[src/rtl/fridge_status_tx.sv]
// fridge_status_tx: serial readback of the stored fridge settings.
// Sends 11-bit frames {start, id[2:0], data[4:0], even parity, stop},
// LSB first, BIT_CYCLES clocks per bit; sel=7 dumps all five fields.
// Ports: clk, rst_n (sync, active-low), i (power), req, sel[2:0],
//   fgt/frt/fgc/frc[4:0], ice -> tx, busy, done (pulse), err (pulse).
module fridge_status_tx #(
   parameter int unsigned BIT_CYCLES = 4
) (
   input  logic       clk,
   input  logic       rst_n,
   input  logic       i,
   input  logic       req,
   input  logic [2:0] sel,
   input  logic [4:0] fgt,
   input  logic [4:0] frt,
   input  logic [4:0] fgc,
   input  logic [4:0] frc,
   input  logic       ice,
   output logic       tx,
   output logic       busy,
   output logic       done,
   output logic       err
);

   localparam logic [7:0] CYC_LAST = 8'(BIT_CYCLES - 1);

   typedef enum logic [2:0] {
      IDLE,
      START,
      ID,
      DATA,
      PARITY,
      STOP
   } state_t;

   state_t     state_q, state_d;
   logic [7:0] cyc_q, cyc_d;
   logic [2:0] bit_q, bit_d;
   logic [2:0] fld_q, fld_d;
   logic       dump_q, dump_d;
   logic [4:0] fgt_q, fgt_d;
   logic [4:0] frt_q, frt_d;
   logic [4:0] fgc_q, fgc_d;
   logic [4:0] frc_q, frc_d;
   logic       ice_q, ice_d;
   logic       tx_q, tx_d;
   logic       busy_q, busy_d;
   logic       done_q, done_d;
   logic       err_q, err_d;

   logic [4:0] cur_data;
   logic       parity;
   logic       cyc_end;
   logic       sel_ok;
   logic [2:0] bit_nx;

   // Field being sent comes from the snapshot, never the live inputs.
   always_comb begin
      cur_data = 5'd0;
      case (fld_q)
         3'd0:    cur_data = fgt_q;
         3'd1:    cur_data = frt_q;
         3'd2:    cur_data = fgc_q;
         3'd3:    cur_data = frc_q;
         default: cur_data = {4'b0, ice_q};
      endcase
   end

   assign parity  = ^{fld_q, cur_data};
   assign cyc_end = (cyc_q == CYC_LAST);
   assign sel_ok  = (sel <= 3'd4) || (sel == 3'd7);
   assign bit_nx  = bit_q + 3'd1;

   always_comb begin
      state_d = state_q;
      cyc_d   = cyc_q;
      bit_d   = bit_q;
      fld_d   = fld_q;
      dump_d  = dump_q;
      fgt_d   = fgt_q;
      frt_d   = frt_q;
      fgc_d   = fgc_q;
      frc_d   = frc_q;
      ice_d   = ice_q;
      tx_d    = tx_q;
      busy_d  = busy_q;
      done_d  = 1'b0;
      err_d   = 1'b0;
      if (!i) begin
         state_d = IDLE;
         cyc_d   = 8'd0;
         bit_d   = 3'd0;
         fld_d   = 3'd0;
         dump_d  = 1'b0;
         tx_d    = 1'b1;
         busy_d  = 1'b0;
      end else begin
         unique case (state_q)
            IDLE: begin
               tx_d   = 1'b1;
               busy_d = 1'b0;
               if (req && sel_ok) begin
                  fgt_d   = fgt;
                  frt_d   = frt;
                  fgc_d   = fgc;
                  frc_d   = frc;
                  ice_d   = ice;
                  dump_d  = (sel == 3'd7);
                  fld_d   = (sel == 3'd7) ? 3'd0 : sel;
                  cyc_d   = 8'd0;
                  bit_d   = 3'd0;
                  state_d = START;
                  tx_d    = 1'b0;
                  busy_d  = 1'b1;
               end else if (req) begin
                  err_d = 1'b1;
               end
            end
            START: begin
               if (cyc_end) begin
                  cyc_d   = 8'd0;
                  bit_d   = 3'd0;
                  state_d = ID;
                  tx_d    = fld_q[0];
               end else begin
                  cyc_d = cyc_q + 8'd1;
               end
            end
            ID: begin
               if (cyc_end) begin
                  cyc_d = 8'd0;
                  if (bit_q == 3'd2) begin
                     bit_d   = 3'd0;
                     state_d = DATA;
                     tx_d    = cur_data[0];
                  end else begin
                     bit_d = bit_nx;
                     tx_d  = fld_q[bit_nx[1:0]];
                  end
               end else begin
                  cyc_d = cyc_q + 8'd1;
               end
            end
            DATA: begin
               if (cyc_end) begin
                  cyc_d = 8'd0;
                  if (bit_q == 3'd4) begin
                     bit_d   = 3'd0;
                     state_d = PARITY;
                     tx_d    = parity;
                  end else begin
                     bit_d = bit_nx;
                     tx_d  = cur_data[bit_nx];
                  end
               end else begin
                  cyc_d = cyc_q + 8'd1;
               end
            end
            PARITY: begin
               if (cyc_end) begin
                  cyc_d   = 8'd0;
                  state_d = STOP;
                  tx_d    = 1'b1;
               end else begin
                  cyc_d = cyc_q + 8'd1;
               end
            end
            STOP: begin
               if (cyc_end) begin
                  cyc_d = 8'd0;
                  // A dump chains straight into the next start bit.
                  if (dump_q && (fld_q != 3'd4)) begin
                     fld_d   = fld_q + 3'd1;
                     state_d = START;
                     tx_d    = 1'b0;
                  end else begin
                     fld_d   = 3'd0;
                     dump_d  = 1'b0;
                     state_d = IDLE;
                     tx_d    = 1'b1;
                     busy_d  = 1'b0;
                     done_d  = 1'b1;
                  end
               end else begin
                  cyc_d = cyc_q + 8'd1;
               end
            end
            default: begin
               state_d = IDLE;
               tx_d    = 1'b1;
               busy_d  = 1'b0;
            end
         endcase
      end
   end

   always_ff @(posedge clk) begin
      if (!rst_n) begin
         state_q <= IDLE;
         cyc_q   <= 8'd0;
         bit_q   <= 3'd0;
         fld_q   <= 3'd0;
         dump_q  <= 1'b0;
         fgt_q   <= 5'd0;
         frt_q   <= 5'd0;
         fgc_q   <= 5'd0;
         frc_q   <= 5'd0;
         ice_q   <= 1'b0;
         tx_q    <= 1'b1;
         busy_q  <= 1'b0;
         done_q  <= 1'b0;
         err_q   <= 1'b0;
      end else begin
         state_q <= state_d;
         cyc_q   <= cyc_d;
         bit_q   <= bit_d;
         fld_q   <= fld_d;
         dump_q  <= dump_d;
         fgt_q   <= fgt_d;
         frt_q   <= frt_d;
         fgc_q   <= fgc_d;
         frc_q   <= frc_d;
         ice_q   <= ice_d;
         tx_q    <= tx_d;
         busy_q  <= busy_d;
         done_q  <= done_d;
         err_q   <= err_d;
      end
   end

   assign tx   = tx_q;
   assign busy = busy_q;
   assign done = done_q;
   assign err  = err_q;

endmodule

[config.mk]
export PLATFORM = asap7
export DESIGN_NAME = fridge_status_tx
export DESIGN_NICKNAME = d
export VERILOG_FILES = /design/src/rtl/fridge_status_tx.sv
export SDC_FILE = /design/constraint.sdc
export NUM_CORES = 1
export LEC_CHECK = 0
export BUFFER_PORTS_ARGS = -buffer_cell BUFx4_ASAP7_75t_R
export CORE_UTILIZATION = 25
export CORNER = WC
export DETAILED_ROUTE_END_ITERATION = 12
export PLACE_DENSITY = 0.54
export SETUP_SLACK_MARGIN = 10.0
export SYNTH_ARGS = -nofsm -noshare
export SYNTH_HDL_FRONTEND = slang
export SYNTH_SLANG_ARGS = --single-unit
[constraint.sdc]
# times in ps, capacitances in fF
create_clock -name clk -period 720 [get_ports clk]
set_input_delay 36 -clock clk [delete_from_list [all_inputs] [get_ports clk]]
set_output_delay 36 -clock clk [all_outputs]
set_load 1 [all_outputs]
==> run_results.csv, run 1 <==
group,metric,value,unit
status,status,"completed",
worst_setup_path,crit_fanout,10,
route,vias_per_cell,6.39,
synthesis,dominantRegCellSynth,"DFFHQNx1",
job,max_cap_viol_count,0,
synthesis,syn_area_per_cell,0.120,sq um
cts,htreeDepth,2,
placed_design,dp.cells,409,
worst_setup_path,cp-start-kind,"flop",
synthesis,synthCells,327,
die,core,155,sq um
cells_and_area,nNetsFinal,353,
route,drt-initial-drc-count,91,
worst_setup_path,max_stage_delay,137,ps
cells_and_area,area_growth,8.68,%
grt,grt.total_usage,4.31,%
route,wirelength,731,um
synthesis,synth_cell_type_count,34,
die,die_h,14.5,um
die,fp.dieW,14.5,um
cts,cts.sinks,43,
cts,clk_latency,84,ps
die,initial_core_util,25.3,%
cells_and_area,n_antenna_cell,0,
die,rows,46,
sta,worst_slew_margin_rel,52.5,%
sta,setup_viol,0,
cts,cts_resized,0,
sta,tns,0,ps
worst_setup_path,end_kind,"flop",
synthesis,synth_top_area_share,32.0,%
worst_setup_path,worstSetupPathType,"reg -> reg",
sta,finalHoldViolations,0,
worst_hold_path,holdPathStages,3,
power,p_leak,523,nW
cts,cts_tree,"built",
placed_design,numPortBuffers,31,
cts,cts_setup_buffers,0,
cells_and_area,post-route-cell-area,42.5,sq um
sta,finalCriticalPeriod,556,ps
sta,fin_crit_sh,77.2,%
route,ant_nets,0,
worst_setup_path,crit_top_cell,"XNOR2x1",
cts,root_buffer,"BUFx4",
cts,cts_buffers,5,
power,p_per_area,2990,mW/mm^2
synthesis,yosysWarnings,1,
sta,holdWs,9.27,ps
placed_design,placed_cell_area,41.6,sq um
sta,tightest_slew,152,ps
grt,grt_pass1_wl,1190,um
route,vias,2672,
cells_and_area,drive_above_1_share,38.3,%
sta,rsz0062_at_grt,"no",
power,ir_drop,0.000689,V
synthesis,synth-seq-cells,43,
worst_setup_path,critPathArrivalTime,618,ps
route,dr.pass1.iters,4,
worst_hold_path,hp-class,"in -> reg",
cells_and_area,post-route-util,27.5,%
sta,finClkSkew,6.97,ps
die,num_io_pins,32,
die,dieArea,211,sq um
cells_and_area,final_cell_count_no_fill,418,
worst_setup_path,crit_slowest_cell,"DFFHQNx1",
synthesis,synthArstFlopShare,0,%
sta,fmax,1800,MHz
worst_setup_path,reg2reg_depth,9,
synthesis,synth.most_common_cell,"DFFHQNx1",
placed_design,place.gp.congestion,0.533,
synthesis,syn_nets,355,
sta,finalWorstSetupSlack,164,ps
synthesis,synth_area_leaders,"DFFHQNx1 (32%), OA211x2 (10%), NAND2x1 (7.6%), BUFx2 (7.3%), OA21x2 (6.0%)",
synthesis,synth_largest_area_cell,"DFFHQNx1",
synthesis,synth_common_cells,"DFFHQNx1 (43), BUFx2 (39), NAND2x1 (34), OA211x2 (34), INVx1 (29)",
grt,gr-total-overflow,0,
worst_setup_path,cp.required,782,ps
grt,grt_max_degree,30,
sta,slew_violations,0,
grt,grt_pass1_vias,2531,
power,finalPower,0.127,mW
worst_setup_path,cp_cell_sequence,"BUFx2 -> OR2x2 -> OA211x2 -> OR3x1 -> XNOR2x1 -> XNOR2x1 -> XNOR2x1 -> OA21x2 -> NOR2x2",
synthesis,synth-seq-area-share,32.0,%
synthesis,syn-cell-area,39.1,sq um
placed_design,hpwl,555,um
cts,cts_max_path_buffers,2,
placed_design,pre_cts_ws,171,ps
route,route.detailed.drc,0,
route,wl_per_cell,1.75,um
cts,clk_transition_reported_paths,41,ps
==> layer usage <==
metal | global-route usage, % | routed length [um] | vias up
M7 | 0 | 0 | -
M6 | 0 | 0 | 0
M2 | 9.83 | 314 | 1438
M5 | 1.06 | 17 | 0
M4 | 1.96 | 52 | 20
M3 | 8.15 | 348 | 118
M1 | - | - | 1096
==> registers in the layout (all words and copies together), names as in the netlist <==
signal / cells
cyc_q: 8
fgc_q: 5
fgt_q: 5
frc_q: 5
frt_q: 5
bit_q: 3
fld_q: 3
state_q: 3
busy: 1
done: 1
dump_q: 1
err: 1
ice_q: 1
tx: 1
==> logic make-up after synthesis <==
family	share of synthesized area, %
buffers and inverters	13.0
DFF	32.0
and+or+nand+nor	25.1
AOI/OAI and AO/OA	26.9
xor gates and xnor gates	3.02
==> worst max-delay path, delay by kind of cell, from the launching register on <==
| family | cells | cell delay (ps) |
|---|---|---|
| buf+inv | 1 | 71 |
| xor+xnor | 3 | 111 |
| compound gates | 2 | 95 |
| simple gates | 3 | 116 |
| flops | 1 | 137 |
==> path summary, 6_finish.rpt <==
| kind | start | to | slack (ps) |
|---|---|---|---|
| worst min-delay path | req | err$_SDFF_PP0_ | 9 |
| worst min register to register | cyc_q[6]$_SDFFE_PN0P_ | cyc_q[6]$_SDFFE_PN0P_ | 117 |
| worst max register to register | fld_q[0]$_SDFFE_PN0P_ | tx$_SDFFE_PN1P_ | 164 |
| worst max-delay path | fld_q[0]$_SDFFE_PN0P_ | tx$_SDFFE_PN1P_ | 164 |
==> placed cells by master, fill, tap and decap left out, drive strengths merged, types with 2 or more instances in the layout <==
cell type   n
BUF        42
NAND3       2
AND4        7
NOR2       17
AND3       15
OA211      34
AND2       11
OAI21       6
NAND2      35
OR4         3
INV        32
AO21       19
AOI21       3
XNOR2       6
OR5         2
OR2         4
AO32        4
DFFHQN     43
OR3        11
OA21       23
==> report_power, final <==
group	switching (mW)	internal (mW)
registers	0.00272	0.0593
clock network	0.0184	0.0168
logic	0.0131	0.0164
total	0.0342	0.0925
==> layout make-up <==
type                       count  area (sq um)
fill                         709           112
clock buffer                   7         0.831
clock inverter                 1        0.0729
multi-input combinational    209          21.5
tap                           92          2.68
sequential                    43          12.5
inverter                      31          1.39
timing repair buffer          35          3.50
==> what timing repair did <==
action,4_1_cts,5_1_grt
hold buffers,1,0
setup endpoints to repair,0,0
hold endpoints to repair,1,0
(Power assumes the default switching activity.)
==> inputs of run 2 (changes only) <==
- clock period: 720 -> 553 ps (I/O delays scaled with it)
==> run_results.csv, run 2 (synthesized netlist as in run 1, its figures left out) <==
group,metric,value,unit
status,status,"completed",
worst_setup_path,critical-path-top-delay-family,"simple AND/OR/NAND/NOR gates",
cts,cts_max_path_buffers,2,
route,wl_per_cell,1.67,um
die,rows,46,
grt,grt_pass1_wl,1230,um
die,core,155,sq um
grt,grt_pass1_vias,2597,
die,dieArea,211,sq um
cells_and_area,top_register,"cyc_q",
route,wirelength,746,um
sta,fmax,2030,MHz
cts,clk_transition_reported_paths,38,ps
cells_and_area,nNetsFinal,382,
route,dr.pass1.iters,2,
cts,cts.sinks,43,
grt,grt.total_usage,4.38,%
worst_hold_path,min_from,"req",
sta,finalCriticalPeriod,492,ps
grt,grt_max_degree,30,
worst_setup_path,crit_slowest_cell,"DFFHQNx1",
cts,root_buffer,"BUFx4",
worst_setup_path,crit_start,"fld_q[1]$_SDFFE_PN0P_",
worst_setup_path,worstSetupPathType,"reg -> reg",
worst_setup_path,critPathArrivalTime,554,ps
worst_setup_path,end_kind,"flop",
cells_and_area,layout_commonest_cell,"DFFHQNx1",
sta,tightest_slew,143,ps
placed_design,hpwl,581,um
sta,rsz0062_at_grt,"no",
worst_setup_path,cp-start-kind,"flop",
worst_setup_path,r2r-start,"fld_q[1]$_SDFFE_PN0P_",
sta,setup_viol,0,
power,p_leak,567,nW
die,fp.dieW,14.5,um
worst_setup_path,path_buf_inv,1,
sta,finalHoldViolations,0,
cells_and_area,n_antenna_cell,0,
placed_design,numPortBuffers,31,
worst_hold_path,hp-class,"in -> reg",
cts,cts_setup_buffers,0,
worst_setup_path,crit_top_cell,"AO32x1",
route,vias_per_cell,6.19,
route,vias,2767,
sta,finClkSkew,6.40,ps
die,initial_core_util,25.3,%
placed_design,dp.cells,419,
grt,gr-total-overflow,0,
worst_setup_path,cp_cell_sequence,"BUFx2 -> NAND2x2 -> OA21x2 -> AO32x1 -> OR5x1 -> AND4x1 -> AND2x2 -> AO32x1 -> NOR2x2",
cts,htreeDepth,2,
power,p_per_area,4000,mW/mm^2
cells_and_area,largest_reg_flops,8,
die,die_h,14.5,um
cts,cts_tree,"built",
sta,tns,0,ps
worst_setup_path,cp.required,615,ps
cells_and_area,most-common-layout-cells,"DFFHQNx1 (43), BUFx4 (36), NAND2x1 (34), OA211x2 (34), BUFx2 (32)",
cells_and_area,post-route-util,29.1,%
cells_and_area,area_growth,15.2,%
job,max_cap_viol_count,0,
cells_and_area,drive_above_1_share,43.4,%
route,ant_nets,0,
cts,clk_latency,83,ps
cts,cts_buffers,5,
sta,fin_crit_sh,89.0,%
sta,slew_violations,0,
die,num_io_pins,32,
route,route.detailed.drc,0,
route,drt-initial-drc-count,51,
cells_and_area,final_cell_count_no_fill,447,
worst_setup_path,max_stage_delay,91,ps
power,ir_drop,0.00129,V
cts,cts_resized,0,
placed_design,place.gp.congestion,0.532,
sta,worst_slew_margin_rel,55.4,%
worst_setup_path,crit_fanout,8,
[run 2: worst register-to-register path, stage delays in order, from the launching register on]
cell and delay (ps):
DFFHQNx1 91, BUFx2 55, NAND2x2 20, OA21x2 37
AO32x1 60, OR5x1 77, AND4x1 32, AND2x2 30
AO32x1 54, NOR2x2 16
[run 2: per-stage QoR]
stage	cell area [sq um]	power, mW	setup WS (ps)	hold slack (ps)
after global routing	45.1	0.186	46.3	1.74
after detailed placement	42.4	0.124	65.0	71.0
final	45.1	0.180	60.7	5.18
after floorplan	39.1	0.119	68.7	30.5
after CTS	43.7	0.180	60.9	0.306
after global placement	42.4	0.124	70.4	70.9
[run 2: path summary, 6_finish.rpt]
check / end / slack [ps] / cells past startpoint
setup / recovery: tx$_SDFFE_PN1P_ / 61 / 9
hold / removal: err$_SDFF_PP0_ / 5 / 3
setup reg to reg: tx$_SDFFE_PN1P_ / 61 / 9
hold reg to reg: cyc_q[6]$_SDFFE_PN0P_ / 119 / 1
[run 2: power by group]
part	internal (mW)	leakage, nW	total [mW]	switching (mW)
Clock	0.0343	23.3	0.0581	0.0239
Sequential	0.0772	114	0.0799	0.00264
Combinational	0.0234	430	0.0424	0.0186
[run 2: layout make-up]
cell class / count / area [sq um]
Multi-Input combinational cell: 209 / 21.5
Tap cell: 92 / 2.68
Inverter: 31 / 1.39
Sequential cell: 43 / 12.5
Timing Repair Buffer: 64 / 5.72
Fill cell: 703 / 110
Clock buffer: 8 / 1.22
[run 2: metal layers]
metal	global-route usage, %	vias to the layer above	routed length, um	part of all wire, %
M2	10.8	1518	340	46
M5	0.374	0	7	0.94
M1	-	1152	-	-
M6	0	0	0	0
M3	8.15	86	350	47
M4	1.92	11	47	6.3
M7	0	-	0	0
[run 2: timing repair]
action,in CTS,in global routing
setup endpoints to repair,0,0
hold buffers,1,19
hold endpoints to repair,1,19
==> inputs of run 3 (changes only) <==
- CTS_BUF_LIST: unset -> BUFx16f_ASAP7_75t_R
==> run_results.csv, run 3 (synthesized netlist as in run 1, its figures left out) <==
group,metric,value,unit
grt,gr-total-overflow,0,
power,p_leak,568,nW
die,initial_core_util,25.3,%
cts,root_buffer,"BUFx16f",
die,core,155,sq um
die,fp.dieW,14.5,um
cts,cts_setup_buffers,0,
cells_and_area,nNetsFinal,362,
sta,finalCriticalPeriod,486,ps
route,vias,2739,
sta,finalHoldViolations,0,
cells_and_area,ff_latch_area,12.5,sq um
sta,setup_viol,0,
cts,cts-hold-fix-buffers,0,
worst_setup_path,worstSetupPathType,"reg -> reg",
worst_setup_path,crit_top_cell,"AO32x1",
cells_and_area,most-common-layout-cells,"DFFHQNx1 (43), NAND2x1 (34), OA211x2 (34), BUFx4 (31), INVx1 (30)",
placed_design,place.gp.congestion,0.532,
cells_and_area,area_growth,13.5,%
placed_design,pre_cts_ws,65.0,ps
power,finalPower,0.210,mW
placed_design,placed_cell_area,42.4,sq um
power,p_per_area,4720,mW/mm^2
die,die_h,14.5,um
worst_hold_path,holdPathStages,2,
worst_setup_path,cp.required,589,ps
sta,tightest_slew,143,ps
cts,cts_resized,0,
cts,cts_max_path_buffers,2,
sta,slew_violations,0,
cts,cts_tree,"built",
cells_and_area,n_antenna_cell,0,
grt,grt_max_degree,30,
cts,clk_transition_reported_paths,16,ps
sta,tns,0,ps
route,wl_per_cell,1.76,um
worst_setup_path,crit_slowest_cell,"DFFHQNx1",
cells_and_area,drive_above_1_share,39.7,%
status,status,"completed",
cts,clk_latency,57,ps
route,route.detailed.drc,0,
cts,cts_buffers,5,
cells_and_area,largest_reg_flops,8,
worst_hold_path,hp-class,"in -> reg",
worst_setup_path,cp-start-kind,"flop",
grt,grt_pass1_vias,2603,
worst_setup_path,r2r-end,"tx$_SDFFE_PN1P_",
cells_and_area,top_register,"cyc_q",
cells_and_area,post-route-cell-area,44.4,sq um
cells_and_area,post-route-util,28.7,%
sta,holdWs,10.8,ps
worst_hold_path,hold_path_end,"err$_SDFF_PP0_",
sta,finalWorstSetupSlack,67.2,ps
route,wirelength,751,um
worst_hold_path,min_from,"req",
die,dieArea,211,sq um
cts,cts.sinks,43,
sta,fin_crit_sh,87.8,%
sta,rsz0062_at_grt,"no",
job,max_cap_viol_count,0,
sta,finClkSkew,4.12,ps
die,num_io_pins,32,
power,ir_drop,0.00161,V
die,rows,46,
worst_setup_path,end_kind,"flop",
route,drt-initial-drc-count,62,
worst_setup_path,reg2reg_depth,9,
cells_and_area,final_cell_count_no_fill,427,
worst_setup_path,max_stage_delay,83,ps
placed_design,dp.cells,419,
cells_and_area,layout_commonest_cell,"DFFHQNx1",
grt,grt_pass1_wl,1240,um
cts,htreeDepth,2,
sta,fmax,2060,MHz
worst_setup_path,cp_cell_sequence,"BUFx2 -> NAND2x2 -> OA21x2 -> AO32x1 -> OR5x1 -> AND4x1 -> AND2x2 -> AO32x1 -> NOR2x2",
placed_design,hpwl,581,um
route,ant_nets,0,
worst_setup_path,rrSetupSlack,67,ps
worst_setup_path,r2r-start,"fld_q[1]$_SDFFE_PN0P_",
placed_design,numPortBuffers,31,
route,dr.pass1.iters,2,
grt,grt.total_usage,4.46,%
sta,worst_slew_margin_rel,55.3,%
cells_and_area,fillers,702,
worst_setup_path,crit_fanout,8,
worst_setup_path,critPathArrivalTime,522,ps
cells_and_area,multi_input_area,21.5,sq um
route,vias_per_cell,6.41,
-- run 3: cell type report --
type	count	area share, %
Tap cell	92	6.04
Multi-Input combinational cell	209	48.5
Inverter	31	3.12
Timing Repair Buffer	44	9.58
Clock buffer	6	4.33
Sequential cell	43	28.2
Clock inverter	2	0.230
-- run 3: worst max-delay path by stage --
| stage | startpoint | end | cells after the start |
|---|---|---|---|
| after global routing | fld_q[1]$_SDFFE_PN0P_ | tx$_SDFFE_PN1P_ | 9 |
| final | fld_q[1]$_SDFFE_PN0P_ | tx$_SDFFE_PN1P_ | 9 |
| after floorplan | fld_q[1]$_SDFFE_PN0P_ | tx$_SDFFE_PN1P_ | 9 |
| after CTS | fld_q[1]$_SDFFE_PN0P_ | tx$_SDFFE_PN1P_ | 9 |
| after detailed placement | fld_q[1]$_SDFFE_PN0P_ | tx$_SDFFE_PN1P_ | 9 |
| after global placement | fld_q[1]$_SDFFE_PN0P_ | tx$_SDFFE_PN1P_ | 9 |
-- run 3: report_power, final --
group	internal [mW]	total (mW)	switching, mW
Combinational	0.0220	0.0405	0.0181
Clock	0.0589	0.0879	0.0290
Sequential	0.0783	0.0811	0.00264
Total	0.159	0.210	0.0498
-- run 3: critical path: cells and delay by family (launching register included) --
kind / cells / cell delay [ps]
flops: 1 / 83
simple gates: 5 / 174
compound gates: 3 / 151
buf+inv: 1 / 55
-- run 3: per-layer routing --
metal	routed length, um	share of wire [%]	global-route usage [%]	vias up
M4	58	7.7	2.06	17
M6	0	0	0	0
M5	12	1.6	0.610	0
M3	345	46	8.25	125
M1	-	-	-	1112
M7	0	0	0	-
M2	335	45	10.8	1485
